### src/rtl/mult_product_control.sv
// Shift-add multiplier sequencer with 2*WIDTH product register.
// Optional MULT_ZERO_SKIP_EN: finish early on a zero operand.
module mult_product_control #(
  parameter int WIDTH = 32,
  parameter int CNT_W = 5
) (
  input  logic               clk,
  input  logic               Reset,
  input  logic               Run,
  input  logic [WIDTH-1:0]   Multiplier_in,
  input  logic [WIDTH-1:0]   Multiplicand,
  output logic               W_ctrl,
  output logic [2*WIDTH-1:0] Product_out,
  output logic               Ready
);

  typedef enum logic [1:0] {
    IDLE,
    LOAD,
    CALC,
    DONE
  } state_t;

  state_t             state;
  state_t             state_nxt;
  logic [CNT_W-1:0]   counter;
  logic [2*WIDTH-1:0] product;
  logic [WIDTH:0]     sum;
  logic               last;
  logic               skip;

  assign sum  = {1'b0, product[2*WIDTH-1:WIDTH]}
              + {1'b0, Multiplicand};
  assign last = (counter == CNT_W'(WIDTH-1));

`ifdef MULT_ZERO_SKIP_EN
  assign skip = (counter == '0)
             && ((Multiplicand == '0)
             ||  (product[WIDTH-1:0] == '0));
`else
  assign skip = 1'b0;
`endif

  assign Product_out = product;

  // State register
  always_ff @(posedge clk or negedge Reset) begin
    if (!Reset) state <= IDLE;
    else        state <= state_nxt;
  end

  // Next-state decode; Run only matters in IDLE and DONE
  always_comb begin
    state_nxt = state;
    unique case (state)
      IDLE: if (Run) state_nxt = LOAD;
      LOAD: state_nxt = CALC;
      CALC: if (skip || last) state_nxt = DONE;
      DONE: if (Run) state_nxt = LOAD;
      default: state_nxt = IDLE;
    endcase
  end

  // Moore outputs
  always_comb begin
    W_ctrl = 1'b0;
    Ready  = 1'b0;
    unique case (state)
      LOAD:    W_ctrl = 1'b1;
      DONE:    Ready  = 1'b1;
      default: ;
    endcase
  end

  // Product/counter datapath; carry lands in the top bit
  always_ff @(posedge clk or negedge Reset) begin
    if (!Reset) begin
      product <= '0;
      counter <= '0;
    end else begin
      unique case (state)
        LOAD: begin
          product <= {{WIDTH{1'b0}}, Multiplier_in};
          counter <= '0;
        end
        CALC: begin
          counter <= counter + CNT_W'(1);
          if (skip)
            product <= '0;
          else if (product[0])
            product <= {sum, product[WIDTH-1:1]};
          else
            product <= product >> 1;
        end
        default: ;
      endcase
    end
  end

endmodule
### config.mk
export PLATFORM = ihp-sg13g2
export DESIGN_NAME = mult_product_control
export DESIGN_NICKNAME = d
export VERILOG_FILES = /design/src/rtl/mult_product_control.sv
export SDC_FILE = /design/constraint.sdc
export NUM_CORES = 1
export LEC_CHECK = 0
export ABC_AREA = 1
export BUFFER_PORTS_ARGS = -buffer_cell sg13g2_buf_2
export CAP_MARGIN = 20
export CORE_MARGIN = 22
export CORE_UTILIZATION = 56
export CTS_BUF_LIST = sg13g2_buf_8
export DETAILED_ROUTE_END_ITERATION = 10
export GPL_ROUTABILITY_DRIVEN = 0
export PLACE_DENSITY_LB_ADDON = 0.12
export SLEW_MARGIN = 20
export SYNTH_ARGS = -nofsm -noshare
export SYNTH_HDL_FRONTEND = slang
export SYNTH_SLANG_ARGS = --single-unit
### constraint.sdc
create_clock -name clk -period 2.7 [get_ports clk]
set_input_delay 0 -clock clk [delete_from_list [all_inputs] [get_ports clk]]
set_output_delay 0 -clock clk [all_outputs]
set_load 0.02 [all_outputs]
# [Word-level counts from Yosys, hierarchy flattened]
# Cells that the tools add are included.
[totals] register_bits=71 latch_bits=0 ram_bits=0 rom_bits=0 input_bits=67 mem_count=0
[op_classes] addsub=2 mul=0 n_div=0 magnitude_cmp=0 eq_ne=6 n_shift=0 n_mux=8 bitwise_logic=0 reduce_logical=4
[op_table] operator="64-bit case mux with 2 select lines" count=1
[op_table] operator="64-bit 2-to-1 mux" count=1
[op_table] operator="32-bit by 32-bit adder with 33-bit output" count=1
[op_table] operator="5-bit case mux with 2 select lines" count=1
[op_table] operator="2-bit case mux with 3 select lines" count=1
[op_table] operator="5-bit by 1-bit adder with 5-bit output (second input constant)" count=1
[op_table] operator="5-bit equality test (second input constant)" count=1
[op_table] operator="2-bit equality test (second input constant)" count=2
[op_table] operator="2-bit 2-to-1 mux" count=2
[op_table] operator="2-bit by 1-bit equality test with 1-bit output (second input constant)" count=1
[op_table] operator="2-bit zero test" count=1
[op_table] operator="1-bit 2-to-1 mux" count=2
[op_table] operator="2-bit by 1-bit != test with 1-bit output (second input constant)" count=1
[op_table] operator="2-bit != test (second input constant)" count=1
[op_table] operator="2-bit AND reduction" count=1
[op_table] operator="2-bit nonzero test" count=1
[op_table] operator="2-bit OR reduction" count=1

# [Longest topological paths before layout]
# Gate-level depths: netlist of the first run.
[logic_depth] depth_word=4 ltp_mapped=36

# [Least setup slack after synthesis of the first run]
# OpenSTA, ideal clock, no wires.
[synth_timing] path_type="reg-to-reg" startpoint="reg product[33] (netlist: Product_out[33])" endpoint="reg product[62] (netlist: Product_out[62])" setup_time_ns=0.118 arrival_time_ns=1.994 required_time_ns=2.582 slack_ns=0.588 stages_incl_launch_ff=36 period_less_slack_ns=2.112 cell_sequence="dfrbpq_1 > inv_2 > nand2_2 > a21oi_2 > nand2_1 > nand3_1 > nand2_2 > nand3_1 > nand2_2 > nand3_1 > nand2_2 > nand2_1 > nand2_2 > nand2_2 > nand2_2 > nand2_1 > nand2_2 > nand2_2 > nand2_2 > nand2_1 > nand2_2 > nand2_2 > nand2_2 > nand2_1 > nand2_2 > nand2_2 > nand2_2 > nand2_1 > nand2_2 > nand2_2 > nand2_2 > nand2_2 > nand3_1 > nand3_1 > nand2_2 > nand2_2"
[synth_via] elab_chain_len=3
[synth_rtl] item="start: declaration" line_no="27" text="logic [2*WIDTH-1:0] product;"
[synth_rtl] item="start signal: assignment" line_no="83" text="product <= {{WIDTH{1'b0}}, Multiplier_in};"
[synth_rtl] item="start signal: assignment" line_no="91" text="product <= {sum, product[WIDTH-1:1]};"
[synth_rtl] item="start signal: assignment" line_no="93" text="product <= product >> 1;"
[synth_rtl] item="32-bit by 32-bit adder with 33-bit output" line_no="33" text="+ {1'b0, Multiplicand};"
[synth_rtl] item="64-bit 2-to-1 mux" line_no="90" text="else if (product[0])"
[synth_rtl] item="64-bit case mux with 2 select lines" line_no="81" text="unique case (state)"
# Every way passes these cells.
# A chain may end at the register's enable or synchronous reset.

# [Worst setup path after layout of the first run]
# Ends and elaborated chain as after synthesis.

==> impl_results.md, run 1 <==
- First DRT Iteration DRCs: ~240
- Internal Pwr Total: around 0.0035 W
- Worst setup path end: Product_out[62]
- Clock tree from TritonCTS: built
- Vias: approximately 4900
- Max IR drop VDD: about 0.0066 V
- Mapped Cells: 677
- Slowest cell on the critical path: sg13g2_dfrbpq_1
- Post-placement setup slack: around 0.38 ns
- Post-synth net total: around 740
- Setup bufs post-CTS: 0
- Area taken by multi-input logic gates: between 0.004 and 0.005 mm2
- Reported leakage power: between 300 and 400 nW
- Worst-case clock skew: 0.00530 ns
- Simple-gate share of the synthesized area: 0.220
- Flip-flop and latch count after synthesis: ~70
- Worst slew margin relative to its limit: 0.890
- Critical path's largest stage delay: ~0.24 ns
- Number of clock buffers inserted by TritonCTS: 17
- Portion of the clock cycle consumed by the worst path in the final layout: 0.868
- Width of the die: around 170 um
- End-of-flow core utilization: 0.710
- Remaining Overflow, GRT: 0
- Worst Setup Start Kind: flop
- Share of the synthesized area in compound gates (AO/OA/AOI/OAI): 0.202
- Synthesis-to-layout area growth: 25.8%
- Net switching share of the total power: 0.384
- Clock latency on the worst-skew pair: ~0.22 ns
- Number of max-fanout violations in the final report: 1
- Number of diodes added for antenna fixing: 0
- Commonest non-fill, non-tap cell in the layout: sg13g2_buf_2
- Number of hold buffers added after cts: 33
- Storage cell area: 0.00348 mm2
- RSZ-0062 raised after global routing: no
- Metal2 routed wirelength after detailed routing: between 10 and 15 mm
- Post-detailed-route wirelength per cell: about 22 um
- Total iterations of the first detailed-routing run: 4
- DRT Wirelength: between 15 and 20 mm
- Final antenna-violating net count: 0
- Post-synthesis mux area share: 0
- Largest net degree at the start of global routing: 17
- Quantity of gates resized following cts: 0
- Final critical-path setup slack: ~0.36 ns
- Residual DRC: 0
- Proportion of power drawn by flip-flops and latches: 0.412
- Clock buffer depth: 2
- Routed length on Metal3: a little under 8 mm
- Total routing resource utilization after global routing: 0.0954
- Outcome: finished, violations left
- Depth of the worst hold-timing path: 3
- Combinational share of power: 0.454
- Min Tclk post-route: roughly 2.3 ns
- Clock H-tree levels: 4
- Start point of the critical path: Product_out[33]
- # setup viols final: 0
- Core Box Area: 0.0156 mm2
- Final Max Slew Viols: 0
- Worst min-delay path category: in2reg
- Worst slew pin tran: between 0.2 and 0.3 ns
- Share of final-layout standard cells stronger than drive strength 1: 0.296
- FF-to-FF End: Product_out[62]
- Pwr Density: around 520 mW/mm2
- Worst path arrival time: ~2.5 ns
- Hold Fails Final Rpt: 0
- NumNets Final: about 950
- Height of the die: about 170 um
- Wire length of the first global-routing pass: 31.6 mm
- Number of global-route vias before repair: 4910
- Final-layout setup total negative slack: 0 ns
- Violated checks: max-fanout violations
- Max-cap violations: 0
- Type of the setup path with the least slack: reg2reg
- Initial Util: 0.564
- Worst-case register-to-register setup slack: about 0.36 ns
- Die Footprint: approximately 0.029 mm2
- Reg-to-Reg Start: Product_out[33]
- Number of tap instances: 0
- Upper clock frequency limit: 427 MHz
- R2R depth: 35
- Fillers: around 770
- HPWL reported at the end of detailed placement: 15.1 mm
- Antenna violations before repair: 0
- Sequential cell area fraction in the yosys report: 0.394
- Xor-xnor portion of the synthesized cell area: 0.0428
- Number of primary I/O pins: 133
- Worst EP required: between 2 and 3 ns
- Clk pin slew, worst setup/hold paths: 0.03 ns
- Clock group share of total power: 0.135
- Critical path fanouts, max: 4
- Type of element capturing the critical path: flop
- Cell occurring most often along the worst timing path: sg13g2_nand2_2
- Combinational family with the most area after synthesis: simple AND/OR/NAND/NOR gates
- Commonest cells after routing, fill and taps aside: sg13g2_buf_2 (132), sg13g2_inv_1 (107), sg13g2_o21ai_1 (94), sg13g2_dfrbpq_1 (71), sg13g2_nor2_1 (70)
- Syn. warnings: 1
- Mean cell area of the mapped netlist: about 13 um2
- Power spent charging and discharging nets: 0.00220 W
- Clock root buffer master: sg13g2_buf_8
- Distinct cells, synth: 24
- Sum of Metal4 wire segment lengths after detailed routing: roughly 990 um
- Number of I/O port buffers: 132
- Number of clock sinks: 71
- Std-Cell Rows: 33
- Routed vias/inst: approximately 5.6
- Combined area of all synthesized cells: between 0.008 and 0.009 mm2
## worst min path at each step
stage	start	to	slack [ns]
4_1_cts	Multiplier_in[27]	Product_out[27]	0.01
3_5_place_dp	Run	state[1]	0.16
6_report	Multiplier_in[27]	Product_out[27]	0.02
5_1_grt	Multiplier_in[27]	Product_out[27]	0.03
2_1_floorplan	Run	state[1]	0.07
3_3_place_gp	Run	state[1]	0.15
## cell type report
type	count	share of cell area
inverter	143	0.0909
clock inverter	9	0.00442
timing repair buffer	209	0.185
multi-input combinational	439	0.370
sequential	71	0.313
clock buffer	17	0.0361
## state kept, by name (all words and copies together), names as in the netlist
name         cells
counter          5
Product_out     64
state            2
## metrics by stage
step	cell area [um2]	total power, W	hold slack, ns	instances
finish	11100	0.00574	0.0213	888
detailed placement	10100	0.00492	0.164	829
floorplan	8820	0.00414	0.0738	677
global placement	10100	0.00486	0.149	829
global route	11100	0.00615	0.0258	888
CTS	11100	0.00574	0.0102	888
## synth_stat cells
master | number | area share
sg13g2_nor2_2 | 5 | 0.0062
sg13g2_nor2_1 | 70 | 0.058
sg13g2_inv_8 | 3 | 0.0062
sg13g2_nand3_1 | 14 | 0.014
sg13g2_buf_8 | 3 | 0.0080
sg13g2_xnor2_1 | 25 | 0.041
sg13g2_buf_4 | 1 | 0.0016
sg13g2_xor2_1 | 1 | 0.0016
sg13g2_dfrbpq_1 | 71 | 0.39
sg13g2_inv_2 | 10 | 0.0082
sg13g2_nand2_2 | 58 | 0.072
sg13g2_a21oi_1 | 59 | 0.061
sg13g2_inv_1 | 98 | 0.060
sg13g2_inv_4 | 32 | 0.040
sg13g2_nand2b_2 | 5 | 0.0082
sg13g2_buf_1 | 20 | 0.016
sg13g2_nor2b_1 | 5 | 0.0051
sg13g2_nand2b_1 | 6 | 0.0062
sg13g2_a21oi_2 | 1 | 0.0016
sg13g2_a21o_1 | 1 | 0.0014
sg13g2_nand4_1 | 1 | 0.0012
sg13g2_a22oi_1 | 34 | 0.042
sg13g2_nand2_1 | 60 | 0.049
sg13g2_o21ai_1 | 94 | 0.097
## cell families (layout without fill, tap and decap cells)
family,after synthesis,in the layout
AOI/OAI and AO/OA,189,189
xor gates and xnor gates,26,26
buffers and inverters,167,378
DFF,71,71
and+or+nand+nor,224,224
## power by group through the flow
stage / combinational [W] / clock (W) / sequential [W]
2_1_floorplan: 0.00160 / 0 / 0.00254
3_3_place_gp: 0.00250 / 0 / 0.00236
3_5_place_dp: 0.00255 / 0 / 0.00237
4_1_cts: 0.00259 / 0.000792 / 0.00236
5_1_grt: 0.00289 / 0.000837 / 0.00242
6_report: 0.00260 / 0.000772 / 0.00236
## per-layer routing
metal	track usage	part of all wire
Metal5	0	0
Metal4	0.00476	0.050
Metal3	0.129	0.40
Metal2	0.265	0.55
## worst max-delay path: cells and delay by family (launching register included)
kind,cells,cell delay [ns]
DFF,1,0.24
AOI/OAI and AO/OA,1,0.07
and+or+nand+nor,33,1.87
buffers and inverters,1,0.07
Power figures use the tool's default switching activity.
==> inputs of run 2 (changes only) <==
Settings changed: ABC_CLOCK_PERIOD_IN_PS set to 2700, REMOVE_ABC_BUFFERS set to 1.
==> run 2 against run 1 <==
Effect of this change: the run still ends with max-fanout violations unresolved; sequential share of layout area is 0.23 points higher; cell area fell by 0.74%; maximum frequency down 0.24%; count of clock-buffer cells in the layout unchanged; first-iteration DRC count is 18% lower; setup slack worse by 0.0057 ns.
==> impl_results.md, run 2 (synthesized netlist as in run 1, its figures left out) <==
- Outcome: finished, violations left
- Violated checks: max-fanout violations
- Worst EP required: 2.81 ns (about the same)
- Pwr Density: 519 mW/mm2 (+0.32%)
- Number of primary I/O pins: 133 (unchanged)
- Critical path's largest stage delay: 0.23 ns (about the same)
- Wire length of the first global-routing pass: 30.6 mm (-3.1%)
- Number of clock buffers inserted by TritonCTS: 17 (unchanged)
- Max-cap violations: 0 (unchanged)
- Residual DRC: 0 (unchanged)
- Number of max-fanout violations in the final report: 1 (unchanged)
- Fillers: 779 (+1.8%)
- Final antenna-violating net count: 0 (unchanged)
- Clock latency on the worst-skew pair: 0.22 ns (about the same)
- Type of the setup path with the least slack: reg2reg
- Largest net degree at the start of global routing: 17 (unchanged)
- Routed vias/inst: 5.46 (-1.9%)
- Metal2 routed wirelength after detailed routing: 10.4 mm (-4.3%)
- Final critical-path setup slack: 0.350 ns (-0.00565 ns)
- Antenna violations before repair: 0 (unchanged)
- Total iterations of the first detailed-routing run: 4 (unchanged)
- Sum of Metal4 wire segment lengths after detailed routing: 719 um (-27%)
- Share of final-layout standard cells stronger than drive strength 1: 0.298 (+0.00168)
- Clock root buffer master: sg13g2_buf_8
- Post-detailed-route wirelength per cell: 21.7 um (-1.5%)
- Height of the die: 169 um (unchanged)
- Vias: 4821 (-2.4%)
- Setup bufs post-CTS: 0 (unchanged)
- Worst slew margin relative to its limit: 0.896 (+0.00663)
- RSZ-0062 raised after global routing: no
- Number of tap instances: 0 (unchanged)
- Reported leakage power: 366 nW (+0.43%)
- Hold Fails Final Rpt: 0 (unchanged)
- Placement Cell Area: 0.0101 mm2 (unchanged)
- Flip-flop count of the largest register after layout: 64 (unchanged)
- Final design instance area without fill: 0.0110 mm2 (-0.74%)
- Total routing resource utilization after global routing: 0.0914 (-0.00400)
- Upper clock frequency limit: 426 MHz (-0.24%)
- Routed length on Metal3: 8.11 mm (+4.3%)
- Critical path fanouts, max: 4 (unchanged)
- Clk pin slew, worst setup/hold paths: 0.03 ns (about the same)
- End-of-flow core utilization: 0.705 (-0.00522)
- Post-placement setup slack: 0.405 ns (+0.0274 ns)
- Std-Cell Rows: 33 (unchanged)
- # setup viols final: 0 (unchanged)
- Width of the die: 169 um (unchanged)
- Number of clock sinks: 71 (unchanged)
- Number of diodes added for antenna fixing: 0 (unchanged)
- Clock buffer depth: 2 (unchanged)
- NumNets Final: 943 (-0.53%)
- Remaining Overflow, GRT: 0 (unchanged)
- Final-layout setup total negative slack: 0 ns (unchanged)
- Initial Util: 0.564 (unchanged)
- Type of element capturing the critical path: flop
- Worst slew pin tran: 0.260 ns (-0.0166 ns)
- DRT Wirelength: 19.2 mm (-2.0%)
- Portion of the clock cycle consumed by the worst path in the final layout: 0.870 (+0.00209)
- Clock tree from TritonCTS: built
- Commonest cells after routing, fill and taps aside: sg13g2_buf_2 (132), sg13g2_inv_1 (107), sg13g2_o21ai_1 (94), sg13g2_dfrbpq_1 (71), sg13g2_nor2_1 (70)
- Core Box Area: 0.0156 mm2 (unchanged)
- Die Footprint: 0.0287 mm2 (unchanged)
- Cell occurring most often along the worst timing path: sg13g2_nand2_2
- Clock H-tree levels: 4 (unchanged)
- Commonest non-fill, non-tap cell in the layout: sg13g2_buf_2
- Max IR drop VDD: 0.00564 V (-14%)
- Worst-case clock skew: 0.00644 ns (+0.00113 ns)
- Final Max Slew Viols: 0 (unchanged)
- Worst min-delay path category: in2reg
- Worst path arrival time: 2.46 ns (about the same)
- Synthesis-to-layout area growth: 24.9%
- HPWL reported at the end of detailed placement: 15.0 mm (-0.21%)
- Worst Setup Start Kind: flop
- First DRT Iteration DRCs: 196 (-18%)
- Slowest cell on the critical path: sg13g2_dfrbpq_1
- Min Tclk post-route: 2.35 ns (+0.00565 ns)
- Number of I/O port buffers: 132 (unchanged)
- Number of global-route vias before repair: 4940 (+0.61%)
run 2: what timing repair did:
| item | CTS | global route |
|---|---|---|
| hold buffers | 28 | 0 |
| endpoints found under the hold margin | 31 | 0 |
| gates resized for setup | 0 | 0 |
run 2: worst paths after layout:
path	startpoint	to	slack, ns	cells past startpoint
worst min register to register	counter[3]	counter[3]	0.30	1
worst max register to register	Product_out[33]	Product_out[61]	0.35	35
max in group asynchronous	Reset	Product_out[53]	1.57	5
worst min-delay path	Multiplier_in[18]	Product_out[18]	0.009	3
min in group asynchronous	Reset	Product_out[15]	0.35	2
worst max-delay path	Product_out[33]	Product_out[61]	0.35	35
run 2: power breakdown:
part           internal [W]  switching, W
sequential          0.00211      0.000250
combinational      0.000950       0.00163
clock              0.000467      0.000300
run 2: routing by layer:
metal   track usage  part of all wire
Metal5            0                 0
Metal4     0.000794             0.037
Metal3        0.136              0.42
Metal2        0.242              0.54
run 2: cell type report:
cell class	count	area (um2)	share of cell area
repair buffers	204	1970	0.179
clock inverters	9	49.0	0.00445
inverters	143	1010	0.0916
multi-input cells	439	4100	0.372
clock buffers	17	401	0.0364
flip-flops and latches	71	3480	0.316
run 2: stage by stage:
step	hold WS [ns]	total power [W]	cells
after floorplan	0.0738	0.00405	653
after global placement	0.150	0.00486	829
after detailed placement	0.161	0.00492	829
after CTS	0.0000124	0.00573	883
after global routing	0.00829	0.00612	883
final	0.00885	0.00571	883
run 2: critical path: cells and delay by family (launching register included):
family / cells / cell delay, ns
compound gates: 1 / 0.16
flops: 1 / 0.23
simple gates: 34 / 1.86
==> inputs of run 3 (changes only) <==
Settings changed: BUFFER_PORTS_ARGS -buffer_cell sg13g2_buf_2 to not set, CAP_MARGIN 20 to not set, CORE_UTILIZATION 56 to 60, DONT_BUFFER_PORTS set to 1.
==> run 3 against run 2 <==
Effect of this change: the flow still finishes with violations (max-fanout violations); die area fell by 5.0%; setup slack got worse by 0.052 ns; global-route usage rose by 0.057 points; non-clock buffer count fell by 124; highest routed layer is now Metal5.
==> impl_results.md, run 3 (synthesized netlist as in run 1, its figures left out) <==
- Outcome: finished, violations left
- Violated checks: max-fanout violations
- Busiest grt layer: Metal2
- Height of the die: 165 um (-2.5%)
- Max-cap violations: 0 (unchanged)
- RSZ-0062 raised after global routing: no
- Number of global-route vias before repair: 4455 (-9.8%)
- Final-layout setup total negative slack: 0 ns (unchanged)
- Clock latency on the worst-skew pair: 0.22 ns (about the same)
- Core Box Area: 0.0142 mm2 (-9.3%)
- Post-placement setup slack: 0.300 ns (-0.105 ns)
- GR Metal3 Demand/Resource: 0.141 (+0.00526)
- Worst EP required: 2.81 ns (about the same)
- GR Layer Usage Metal4: 0.00543 (+0.00464)
- Number of diodes added for antenna fixing: 0 (unchanged)
- Worst slew pin tran: 0.333 ns (+0.0732 ns)
- Wire length of the first global-routing pass: 28.3 mm (-7.5%)
- Remaining Overflow, GRT: 0 (unchanged)
- Portion of the clock cycle consumed by the worst path in the final layout: 0.890 (+0.0192)
- Clk pin slew, worst setup/hold paths: 0.03 ns (about the same)
- Clock H-tree levels: 4 (unchanged)
- Final critical-path setup slack: 0.298 ns (-0.0520 ns)
- NumNets Final: 819 (-13%)
- Number of I/O port buffers: 0 (-100%)
- Worst-case clock skew: 0.00319 ns (-0.00325 ns)
- Cell occurring most often along the worst timing path: sg13g2_nand2_2
- Clock tree from TritonCTS: built
- Residual DRC: 0 (unchanged)
- HPWL reported at the end of detailed placement: 13.8 mm (-8.4%)
- Worst min-delay path category: in2reg
- Hold Fails Final Rpt: 0 (unchanged)
- Max IR drop VDD: 0.0101 V (+80%)
- Depth of the worst hold-timing path: 4 (+1)
- End-of-flow core utilization: 0.702 (-0.00301)
- Post-detailed-route wirelength per cell: 25.6 um (+18%)
- Number of clock buffers inserted by TritonCTS: 17 (unchanged)
- FF-to-FF End: Product_out[62]
- Initial Util: 0.622 (+0.0579)
- Type of the setup path with the least slack: reg2reg
- Die Footprint: 0.0273 mm2 (-5.0%)
- Std-Cell Rows: 31 (-6.1%)
- Critical path fanouts, max: 4 (unchanged)
- Clock root buffer master: sg13g2_buf_8
- First DRT Iteration DRCs: 255 (+30%)
- Quantity of gates resized following cts: 0 (unchanged)
- GR Util Metal2: 0.233 (-0.00912)
- Final antenna-violating net count: 0 (unchanged)
- Total routing resource utilization after global routing: 0.0920 (+0.000571)
- Worst path arrival time: 2.51 ns (+0.05 ns)
- Upper clock frequency limit: 416 MHz (-2.2%)
- Worst-case register-to-register setup slack: 0.30 ns (-0.05 ns)
- R2R depth: 35 (unchanged)
- Number of tap instances: 0 (unchanged)
- Number of primary I/O pins: 133 (unchanged)
- Worst slew margin relative to its limit: 0.867 (-0.0292)
- Width of the die: 165 um (-2.5%)
- Final Max Slew Viols: 0 (unchanged)
- Commonest cells after routing, fill and taps aside: sg13g2_inv_1 (107), sg13g2_o21ai_1 (94), sg13g2_dfrbpq_1 (71), sg13g2_nor2_1 (70), sg13g2_nand2_1 (60)
- Reported leakage power: 335 nW (-8.4%)
- Pwr Density: 553 mW/mm2 (+6.6%)
- Largest net degree at the start of global routing: 72 (+55)
- Clock buffer depth: 2 (unchanged)
- Flip-flop count of the largest register after layout: 64 (unchanged)
- Number of clock sinks: 71 (unchanged)
- Cell family contributing the most delay on the critical path: simple AND/OR/NAND/NOR gates
- Number of max-fanout violations in the final report: 1 (unchanged)
- Total iterations of the first detailed-routing run: 5 (+1)
- DRT Wirelength: 19.4 mm (+1.1%)
- Launch instance of the worst min-delay path: Multiplicand[30]
- Vias: 4626 (-4.0%)
- Type of element capturing the critical path: flop
- Commonest non-fill, non-tap cell in the layout: sg13g2_inv_1
- Fillers: 676 (-13%)
- Routed vias/inst: 6.09 (+12%)
- Critical path's largest stage delay: 0.30 ns (+0.07 ns)
- Reg-to-Reg Start: Product_out[33]
- Share of final-layout standard cells stronger than drive strength 1: 0.173 (-0.125)
- Synthesis-to-layout area growth: 12.8%
- Area taken by multi-input logic gates: 0.00410 mm2 (unchanged)
- Worst Setup Start Kind: flop
- Antenna violations before repair: 0 (unchanged)
- Min Tclk post-route: 2.40 ns (+0.0520 ns)
- Storage cell area: 0.00348 mm2 (unchanged)
- Slowest cell on the critical path: sg13g2_dfrbpq_1
- Worst path buffer plus inverter count: 1 (+1)
- Worst Hold Path EP: Product_out[63]
- # setup viols final: 0 (unchanged)
==> run 3: metal layers <==
layer | share of wire | wire length, um
Metal2 | 0.52 | 10000
Metal5 | 0.00067 | 13
Metal3 | 0.43 | 8310
Metal4 | 0.054 | 1050
==> run 3: how the worst max path moves through the flow <==
stage	from	endpoint	slack [ns]	cells past startpoint
after detailed placement	Product_out[33]	Product_out[62]	0.30	35
after global routing	Product_out[33]	Product_out[62]	0.05	36
after global placement	Product_out[33]	Product_out[62]	0.35	35
after CTS	Product_out[33]	Product_out[62]	0.29	35
final	Product_out[33]	Product_out[62]	0.30	35
after floorplan	state[0]	counter[0]	0.41	5
==> run 3: power by group <==
part / total, W / internal (W) / switching [W]
logic: 0.00204 / 0.000736 / 0.00131
registers: 0.00268 / 0.00212 / 0.000565
clock network: 0.000780 / 0.000468 / 0.000312
==> run 3: tightest hold or removal path, cell delays in order <==
cell and delay (ns):
sg13g2_nand2_1 0.04, sg13g2_nand2_1 0.05, sg13g2_a21oi_1 0.05, sg13g2_o21ai_1 0.06
==> run 3: cell type report <==
class / count / area share
clock buffers: 17 / 0.0403
clock inverters: 9 / 0.00493
inverters: 143 / 0.101
multi-input cells: 439 / 0.412
flip-flops and latches: 71 / 0.350
repair buffers: 80 / 0.0912
==> run 3: per-stage QoR <==
| step | instance area (um2) | power (W) | hold WS, ns | std cells |
|---|---|---|---|---|
| final | 9950 | 0.00550 | 0.0237 | 759 |
| after global routing | 9950 | 0.00584 | 0.0608 | 759 |
| after CTS | 9860 | 0.00546 | 0.00111 | 747 |
| after detailed placement | 8820 | 0.00461 | 0.0815 | 685 |
| after global placement | 8820 | 0.00454 | 0.0802 | 685 |
| after floorplan | 8590 | 0.00405 | 0.0738 | 653 |
==> run 3: timing repair <==
item                      CTS  global route
setup buffers               0             0
hold buffers               36             0
hold endpoints to repair  106             0
